### config.mk
export PLATFORM = asap7
export DESIGN_NAME = if_fetch_unit
export DESIGN_NICKNAME = d
export VERILOG_FILES = /design/src/rtl/if_fetch_unit_pkg.sv /design/src/rtl/if_fetch_unit.sv
export SDC_FILE = /design/constraint.sdc
export NUM_CORES = 1
export LEC_CHECK = 0
export BUFFER_PORTS_ARGS = -buffer_cell BUFx2_ASAP7_75t_R
export CELL_PAD_IN_SITES_DETAIL_PLACEMENT = 1
export CELL_PAD_IN_SITES_GLOBAL_PLACEMENT = 2
export CORE_MARGIN = 0.5
export CORE_UTILIZATION = 37
export CORNER = WC
export CTS_CLUSTER_DIAMETER = 25
export CTS_CLUSTER_SIZE = 8
export DETAILED_ROUTE_END_ITERATION = 16
export GPL_ROUTABILITY_DRIVEN = 0
export PLACE_DENSITY_LB_ADDON = 0.1
export REMOVE_ABC_BUFFERS = 1
export SLEW_MARGIN = 5
export SYNTH_ARGS = -nofsm -noshare
export SYNTH_HDL_FRONTEND = slang
export SYNTH_SLANG_ARGS = --single-unit
### constraint.sdc
# times in ps, capacitances in fF
create_clock -name clk -period 1170 [get_ports clk]
set_clock_uncertainty 5 [all_clocks]
set_input_delay 117 -clock clk [delete_from_list [all_inputs] [get_ports clk]]
set_output_delay 117 -clock clk [all_outputs]
set_load 1 [all_outputs]
### src/rtl/if_fetch_unit_pkg.sv
// Shared definitions for the instruction-fetch stage: FSM encoding,
// the NOP word used when IF/ID carries nothing, and word-size constants.
package if_fetch_unit_pkg;

  typedef enum logic [1:0] {
    FETCH = 2'd0,
    HOLD  = 2'd1,
    DRAIN = 2'd2
  } fetch_state_t;

  localparam logic [31:0] NOP_INSTR  = 32'h0000_0000;
  localparam logic [31:0] WORD_BYTES = 32'd4;

  // Redirect targets are captured word aligned; the low two bits are discarded.
  function automatic logic [31:0] align_word(input logic [31:0] addr);
    return addr & ~32'h0000_0003;
  endfunction

endpackage

### src/rtl/if_fetch_unit.sv
// Instruction-fetch stage: owns the PC, runs the imem req/ack handshake and
// writes instruction + PC+4 into IF/ID, buffering one word across decode stalls.
module if_fetch_unit
  import if_fetch_unit_pkg::*;
#(
  parameter logic [31:0] RESET_PC = 32'h0000_0000
) (
  input  logic        clk,
  input  logic        reset,
  input  logic        stall,
  input  logic        redirect,
  input  logic [31:0] redirectPc,
  output logic        imemReq,
  output logic [31:0] imemAddr,
  input  logic        imemAck,
  input  logic [31:0] imemData,
  output logic [31:0] instrOut,
  output logic [31:0] pcPlus4Out,
  output logic        ifidWrite,
  output logic        ifidFlush
);

  fetch_state_t state, state_next;
  logic [31:0]  pc, pc_next;
  logic [31:0]  target, target_next;
  logic [31:0]  instr_buf, instr_buf_next;
  logic [31:0]  pc_plus4;
  logic [31:0]  redirect_addr;

  assign pc_plus4      = pc + WORD_BYTES;
  assign redirect_addr = align_word(redirectPc);

  always_ff @(posedge clk) begin
    if (!reset) begin
      state     <= FETCH;
      pc        <= RESET_PC;
      target    <= 32'h0;
      instr_buf <= NOP_INSTR;
    end else begin
      state     <= state_next;
      pc        <= pc_next;
      target    <= target_next;
      instr_buf <= instr_buf_next;
    end
  end

  // A request already issued cannot be withdrawn, so a redirect arriving while
  // a fetch is outstanding parks the new address in target (DRAIN) until the
  // stale ack arrives and its data is thrown away.
  always_comb begin
    state_next     = state;
    pc_next        = pc;
    target_next    = target;
    instr_buf_next = instr_buf;
    imemReq        = 1'b0;
    imemAddr       = pc;
    instrOut       = NOP_INSTR;
    pcPlus4Out     = 32'h0;
    ifidWrite      = 1'b0;
    ifidFlush      = 1'b0;

    if (reset) begin
      ifidFlush = redirect;
      case (state)
        FETCH: begin
          imemReq    = 1'b1;
          instrOut   = imemData;
          pcPlus4Out = pc_plus4;
          if (imemAck) begin
            if (redirect) begin
              pc_next = redirect_addr;
            end else if (stall) begin
              instr_buf_next = imemData;
              state_next     = HOLD;
            end else begin
              ifidWrite = 1'b1;
              pc_next   = pc_plus4;
            end
          end else if (redirect) begin
            target_next = redirect_addr;
            state_next  = DRAIN;
          end
        end

        HOLD: begin
          instrOut   = instr_buf;
          pcPlus4Out = pc_plus4;
          if (redirect) begin
            pc_next    = redirect_addr;
            state_next = FETCH;
          end else if (!stall) begin
            ifidWrite  = 1'b1;
            pc_next    = pc_plus4;
            state_next = FETCH;
          end
        end

        DRAIN: begin
          imemReq = 1'b1;
          if (imemAck) begin
            pc_next    = redirect ? redirect_addr : target;
            state_next = FETCH;
          end else if (redirect) begin
            target_next = redirect_addr;
          end
        end

        default: begin
          state_next = FETCH;
        end
      endcase
    end
  end

endmodule

# [Yosys cells after proc, flatten, opt, wreduce, memory -nomap -nowiden]
# Cells that the tools add are included.
[totals] reg_bits=98 inputBits=69
[op_classes] addsub=1 eq_ne=8 mux=26 bitwise_logic=2 n_reduce_logical=8
[op_table] cell="two-way mux 32 bit" count=8
[op_table] cell="case mux 32 bit (3 select lines)" count=1
[op_table] cell="case mux 32 bit (2 select lines)" count=1
[op_table] cell="adder 32 x 3 -> 32 bit, second input constant" count=1
[op_table] cell="two-way mux 2 bit" count=7
[op_table] cell="inequality test 3 bit, second input constant" count=4
[op_table] cell="two-way mux 1 bit" count=7
[op_table] cell="case mux 2 bit (3 select lines)" count=1
[op_table] cell="AND reduction 5 bit" count=1
[op_table] cell="inequality test 2 bit, second input constant" count=2
[op_table] cell="AND reduction 4 bit" count=1
[op_table] cell="OR reduction 2 bit" count=2
[op_table] cell="AND reduction 3 bit" count=1
[op_table] cell="nonzero test 3 bit" count=1
[op_table] cell="== test 2 x 1 -> 1 bit, second input constant" count=1
[op_table] cell="== test 2 bit, second input constant" count=1
[op_table] cell="logical NOT 2 bit" count=1
[op_table] cell="NOT 1 bit" count=2
[op_table] cell="case mux 1 bit (2 select lines)" count=1
[op_table] cell="AND reduction 2 bit" count=1

# [Longest topological paths before layout]
# Gate-level depths: netlist of run 1.
[logic_depth] ltp_word=5 depth_mapped=10 depth_no_buf=5

# [Worst setup path before layout of run 1]
# Ideal clock, no wire load.
[synth_path] kind="register to output" start="register pc[3] (netlist: imemAddr[3])" end="output port pcPlus4Out[29]" arrival_time_ps=471.4 required_ps=1048.0 path_slack_ps=576.6 stages_incl_launch_ff=9 n_path_buf=4 path_cell_list="DFFHQNx1 -> OR5x1 -> BUFx6f -> OR3x1 -> BUFx6f -> BUFx4f -> OR3x1 -> OA211x2 -> BUFx2"
[synth_between] elab_chain_len=3
[synth_lines] element="from (decl)" line_no="if_fetch_unit.sv:24" source="logic [31:0] pc, pc_next;"
[synth_lines] element="from (signal assigned)" line_no="if_fetch_unit.sv:41" source="pc <= pc_next;"
[synth_lines] element="adder 32 x 3 -> 32 bit" line_no="if_fetch_unit.sv:30" source="assign pc_plus4 = pc + WORD_BYTES;"
[synth_lines] element="two-way mux 32 bit" line_no="if_fetch_unit.sv:64" source="case (state)"
[synth_lines] element="two-way mux 32 bit" line_no="if_fetch_unit.sv:62" source="if (reset) begin"
[synth_lines] element="to (decl)" line_no="if_fetch_unit.sv:18" source="output logic [31:0] pcPlus4Out,"
# No other way between the ends.

# [Final worst setup path of run 1]
[layout_path] start="register pc[2] (netlist: imemAddr[2])" end="output port pcPlus4Out[31]"
# Same word-level chain as after synthesis.

==> results.toml, run 1 <==
[critical_path]
reg2reg_to = "imemAddr[31]"
cp.depth = 7
timing.reg2reg.setup_slack_ps = 586
cp_max_fo = 26
crit_path_start = "imemAddr[2]"
crit_slowest_cell = "DFFHQNx1"
arrival_ps = 691
max_stage_delay_ps = 126
endpoint = "pcPlus4Out[31]"
path_class = "flop to output pin"
required_ps = 1048
crit_chain = "OR5x1 -> OR3x1 -> BUFx2 -> OR4x1 -> XNOR2x2 -> AND2x2 -> BUFx2"
cpMostUsedCell = "BUFx2"
startpoint_type = "flop"
cp_num_buf_inv = 2
rr_worst_depth = 6
cp_top_family = "simple AND/OR/NAND/NOR gates"
cp-end-kind = "output pin"
rr_startpoint = "imemAddr[2]"

[finish]
syn_to_final_growth_pct = 6.333
fin_util_pct = 39.86
nets = 875
nFillCells = 1560
diodes = 0
drive_gt1_share_pct = 49.01

[status]
status = "finished, final reports clean"

[routing]
first_pass_iters = 3
viasPerCell = 7.564
vias = 7004
ant_nets = 0
drc = 0
wl_per_cell_um = 2.401
drt_iter0_markers = 119
wl_um = 2223

[clocking]
clock_latency_ps = 98
clk_path_buf_depth = 2
path_clk_slew_ps = 46
postCtsResizedCells = 0
cts_buffers = 9
root_buffer = "BUFx4"
postCtsHoldBufs = 0
cts_setup_buffers = 0
cts.sink_count = 98
htree_num_levels = 3
cts_tree = "done"

[timing]
relSlewSlack_pct = 20.43
drv_slew = 0
tns_ps = 0
max_freq_ghz = 1.230
tightest_slew_ps = 254.6
setup_viol = 0
fin_crit_sh_pct = 69.48
post-route-min-period_ps = 812.9
finalHoldViolCount = 0
rsz0062_at_grt = "false"

[min_path]
hold_class = "primary input to flop"

[floorplanning]
initial_core_util_pct = 37.48
dieArea_um2 = 282.7
ios = 168
rows = 58
dieWidth_um = 16.82
core_area_um2 = 246.9
die_y_um = 16.82

[job]
cap_violations = 0

[synthesis]
seq_area_frac_synth_pct = 30.88
synth_area_um2 = 92.55
avgSynthCellArea_um2 = 0.1163
ys_async_sr_fraction_pct = 0
ys_seq_elements = 98
syn_inst = 796
ys.flop_type = "DFFHQNx1"
yosysWarnings = 1
yosys.cell_types.count = 32

[place]
hpwl_um = 1464
port_buffers = 165

[global_routing]
grt_pass1_vias = 6693
grt_max_degree = 103
grt_pass1_wl_um = 3423
grt_usage_pct = 9.390
gr-total-overflow = 0

[pwr]
power_leakage_nw = 1223
peakVddDrop_mv = 0.5666
power_density_nw_per_um2 = 1979
-- state kept, by name, indices dropped and copies added (netlist names) --
signal and count:
imemAddr 32, instr_buf 32, state 2, target 32
-- per-layer routing --
metal	up-vias	part of all wire, %	routed length [µm]	global-route usage [%]
M2	3862	42	944	22.44
M5	0	2.9	64	2.173
M4	91	7.0	155	2.436
M3	364	48	1058	18.67
M7	-	0	0	0
M1	2687	-	-	-
M6	0	0	0	0
-- logic make-up after synthesis --
logic type,after synthesis,share of synthesized area [%]
buffers and inverters,243,17.36
and+or+nand+nor,226,22.20
AOI/OAI and AO/OA,221,28.18
DFF,98,30.88
xor gates and xnor gates,8,1.386
-- power by group --
group          total (mW)  internal [mW]  switching, mW
Clock              0.0645         0.0372         0.0272
Sequential         0.0892         0.0839        0.00504
Combinational      0.0411         0.0218         0.0184
-- worst min-delay path by stage --
stage	cells past startpoint	end	startpoint	slack, ps
final	2	instr_buf[23]	imemData[23]	58
after global routing	2	target[8]	redirectPc[8]	49
after CTS	2	target[8]	redirectPc[8]	54
after detailed placement	2	target[1]	target[1]	85
after global placement	2	target[1]	target[1]	84
after floorplan	2	target[0]	target[0]	80
-- per-stage QoR --
| stage | setup WS, ps | cell area (µm²) | hold WS (ps) | power, mW | cells |
|---|---|---|---|---|---|
| 3_5_place_dp | 476.4 | 95.70 | 84.53 | 0.1337 | 911 |
| 3_3_place_gp | 480.8 | 95.70 | 83.61 | 0.1333 | 911 |
| 2_1_floorplan | 169.0 | 79.46 | 79.84 | 0.1197 | 621 |
| 5_1_grt | 331.4 | 98.42 | 49.05 | 0.2008 | 926 |
| 6_report | 357.1 | 98.42 | 58.36 | 0.1948 | 926 |
| 4_1_cts | 357.6 | 98.42 | 53.64 | 0.1962 | 926 |
-- cell type report --
cell class | count | area (µm²) | share of cell area, %
tap | 116 | 3.383 | 3.437
sequential | 98 | 28.58 | 29.04
inverter | 68 | 3.003 | 3.052
clock buffer | 15 | 2.712 | 2.756
multi-input combinational | 455 | 47.91 | 48.68
timing repair buffer | 174 | 12.83 | 13.04
-- synthesized netlist by cell type, types with 2 or more instances --
| master | number | share of area [%] |
|---|---|---|
| AND2x2 | 20 | 1.9 |
| AND3x1 | 25 | 2.4 |
| AND4x1 | 4 | 0.44 |
| AND5x1 | 5 | 0.63 |
| AO21x1 | 12 | 1.1 |
| AO221x1 | 13 | 2.0 |
| AO222x2 | 6 | 1.1 |
| AO22x1 | 5 | 0.71 |
| AO32x1 | 5 | 0.63 |
| AOI211x1 | 3 | 0.57 |
| AOI21x1 | 7 | 0.88 |
| AOI221x1 | 2 | 0.44 |
| BUFx2 | 170 | 13 |
| BUFx6f | 4 | 0.63 |
| DFFHQNx1 | 98 | 31 |
| INVx1 | 68 | 3.2 |
| NAND2x1 | 108 | 10 |
| NOR2x1 | 11 | 1.0 |
| NOR3x1 | 2 | 0.35 |
| OA211x2 | 111 | 14 |
| OA21x2 | 47 | 5.2 |
| OAI21x1 | 7 | 0.88 |
| OR2x2 | 13 | 1.2 |
| OR3x1 | 17 | 1.6 |
| OR4x1 | 13 | 1.4 |
| OR5x1 | 8 | 1.0 |
| XNOR2x2 | 7 | 1.2 |
-- layout by cell type (no fill, tap or decap) --
| cell type | instances |
|---|---|
| AO222x2 | 6 |
| BUFx2 | 171 |
| AOI211x1 | 3 |
| OA31x2 | 1 |
| BUFx4 | 9 |
| OA21x2 | 47 |
| OR2x2 | 13 |
| NOR2x1 | 11 |
| BUFx3 | 1 |
| OAI21x1 | 7 |
| INVx3 | 1 |
| AO32x1 | 5 |
| AND3x1 | 25 |
| XOR2x2 | 1 |
| AO21x1 | 12 |
| AND4x1 | 4 |
| AND2x2 | 20 |
| AOI21x1 | 7 |
| XNOR2x2 | 7 |
| OA222x2 | 1 |
| OR3x1 | 17 |
| AO221x1 | 13 |
| OA211x2 | 111 |
| AND5x1 | 5 |
| DFFHQNx1 | 98 |
| BUFx10 | 2 |
| BUFx5 | 3 |
| NOR3x1 | 2 |
| AOI221x1 | 2 |
| INVx1 | 67 |
| OR5x1 | 8 |
| AO22x1 | 5 |
| OR4x1 | 13 |
| NAND2x1 | 108 |
| BUFx24 | 3 |
| AOI22x1 | 1 |
(Power assumes the default switching activity.)
==> run 2: changes to the inputs <==
CORE_UTILIZATION = 34   (was 37)
clock period = 792 ps   (was 1170 ps; I/O delays follow)
==> results.toml, run 2 (synthesized netlist as in run 1, its figures left out) <==
[routing]
dr_wl_m4_um = 147
drt_iter0_markers = 112
wl_per_cell_um = 2.474
wl_m2_um = 994
ant_nets = 0
drc = 0
wl_um = 2303
first_pass_iters = 4
vias = 6992
highest_layer = "M5"
wl_m3_um = 1088
viasPerCell = 7.510

[critical_path]
reg2reg_to = "imemAddr[14]"
timing.reg2reg.setup_slack_ps = 203
cp-end-kind = "output pin"
cp_max_fo = 15
rr_worst_depth = 6
crit_chain = "OR5x1 -> OR3x1 -> OR4x1 -> XNOR2x2 -> AND2x2 -> BUFx2"
required_ps = 708
arrival_ps = 676
rr_startpoint = "state[0]"
path_class = "flop to output pin"
startpoint_type = "flop"
crit_slowest_cell = "DFFHQNx1"
max_stage_delay_ps = 126

[finish]
final_cell_mix = "170 x BUFx2, 111 x OA211x2, 108 x NAND2x1"
syn_to_final_growth_pct = 5.876
diodes = 0
drive_gt1_share_pct = 49.08
final_common_cell = "BUFx2"
nets = 875
fin_util_pct = 36.85

[clocking]
root_buffer = "BUFx4"
cts_setup_buffers = 0
htree_num_levels = 3
clock_latency_ps = 100
cts.sink_count = 98
postCtsResizedCells = 0
path_clk_slew_ps = 51
cts_buffers = 9
postCtsHoldBufs = 0
clk_path_buf_depth = 2
cts_tree = "done"

[global_routing]
gr-total-overflow = 0
grt_usage_pct = 9.100
grt_pass1_vias = 6847
grt_pass1_wl_um = 3561
grt_max_degree = 69

[pwr]
report.power.total_mw = 0.2668
power_leakage_nw = 1206
power_density_nw_per_um2 = 2723
peakVddDrop_mv = 0.8918

[floorplanning]
dieArea_um2 = 306.2
initial_core_util_pct = 34.80
die_y_um = 17.50
rows = 60
core_area_um2 = 265.9
dieWidth_um = 17.50
ios = 168

[timing]
tns_ps = 0
tightest_slew_ps = 276.8
relSlewSlack_pct = 13.50
post-route-min-period_ps = 760.5
finalHoldViolCount = 0
max_freq_ghz = 1.315
setup_viol = 0
drv_slew = 0
setup_ws_ps = 31.49
rsz0062_at_grt = "false"
fin_crit_sh_pct = 96.02

[place]
dp_slack_ps = 148.1
hpwl_um = 1561
port_buffers = 165

[min_path]
min_from = "imemData[29]"
worstHoldPathCells = 2
hold_end = "instr_buf[29]"
hold_class = "primary input to flop"

[status]
status = "finished, final reports clean"

[job]
cap_violations = 0
-- run 2: worst max path at each step --
| stage | start | endpoint | slack (ps) | cells past startpoint |
|---|---|---|---|---|
| 2_1_floorplan | state[0] | instr_buf[0] | -209 | 3 |
| 3_3_place_gp | imemAddr[2] | pcPlus4Out[31] | 153 | 6 |
| 3_5_place_dp | imemAddr[2] | pcPlus4Out[31] | 148 | 6 |
| 4_1_cts | imemAddr[2] | pcPlus4Out[31] | 27 | 6 |
| 5_1_grt | imemAddr[2] | pcPlus4Out[31] | 5 | 6 |
| 6_report | imemAddr[2] | pcPlus4Out[31] | 31 | 6 |
-- run 2: worst max-delay path, delay by kind of cell (launching register included) --
kind / cells / cell delay, ps
XOR/XNOR: 1 / 52
buffers and inverters: 1 / 30
flip-flops: 1 / 126
AND/OR/NAND/NOR: 4 / 362
-- run 2: cell type report --
class / count / area [µm²]
Timing Repair Buffer: 174 / 12.85
Fill cell: 1642 / 167.9
Clock buffer: 11 / 1.429
Inverter: 68 / 3.003
Sequential cell: 98 / 28.58
Clock inverter: 5 / 0.7290
Tap cell: 120 / 3.499
Multi-Input combinational cell: 455 / 47.91
-- run 2: per-layer routing --
layer / global-route usage, % / vias up
M4: 2.363 / 96
M7: 0 / -
M1: - / 2688
M2: 21.79 / 3896
M6: 0 / 0
M5: 2.200 / 0
M3: 18.00 / 312
-- run 2: power by group --
part           total, mW  switching [mW]  internal, mW  leakage [nW]
logic             0.0605          0.0274        0.0321           907
clock network     0.0749          0.0444        0.0305          34.7
registers          0.132         0.00738         0.124           264
-- run 2: metrics by stage --
step,instances,hold WS [ps],instance area (µm²)
global placement,915,83.80,95.83
floorplan,621,78.09,79.46
CTS,931,12.77,97.99
finish,931,16.41,97.99
global route,931,6.160,97.99
detailed placement,915,84.60,95.83
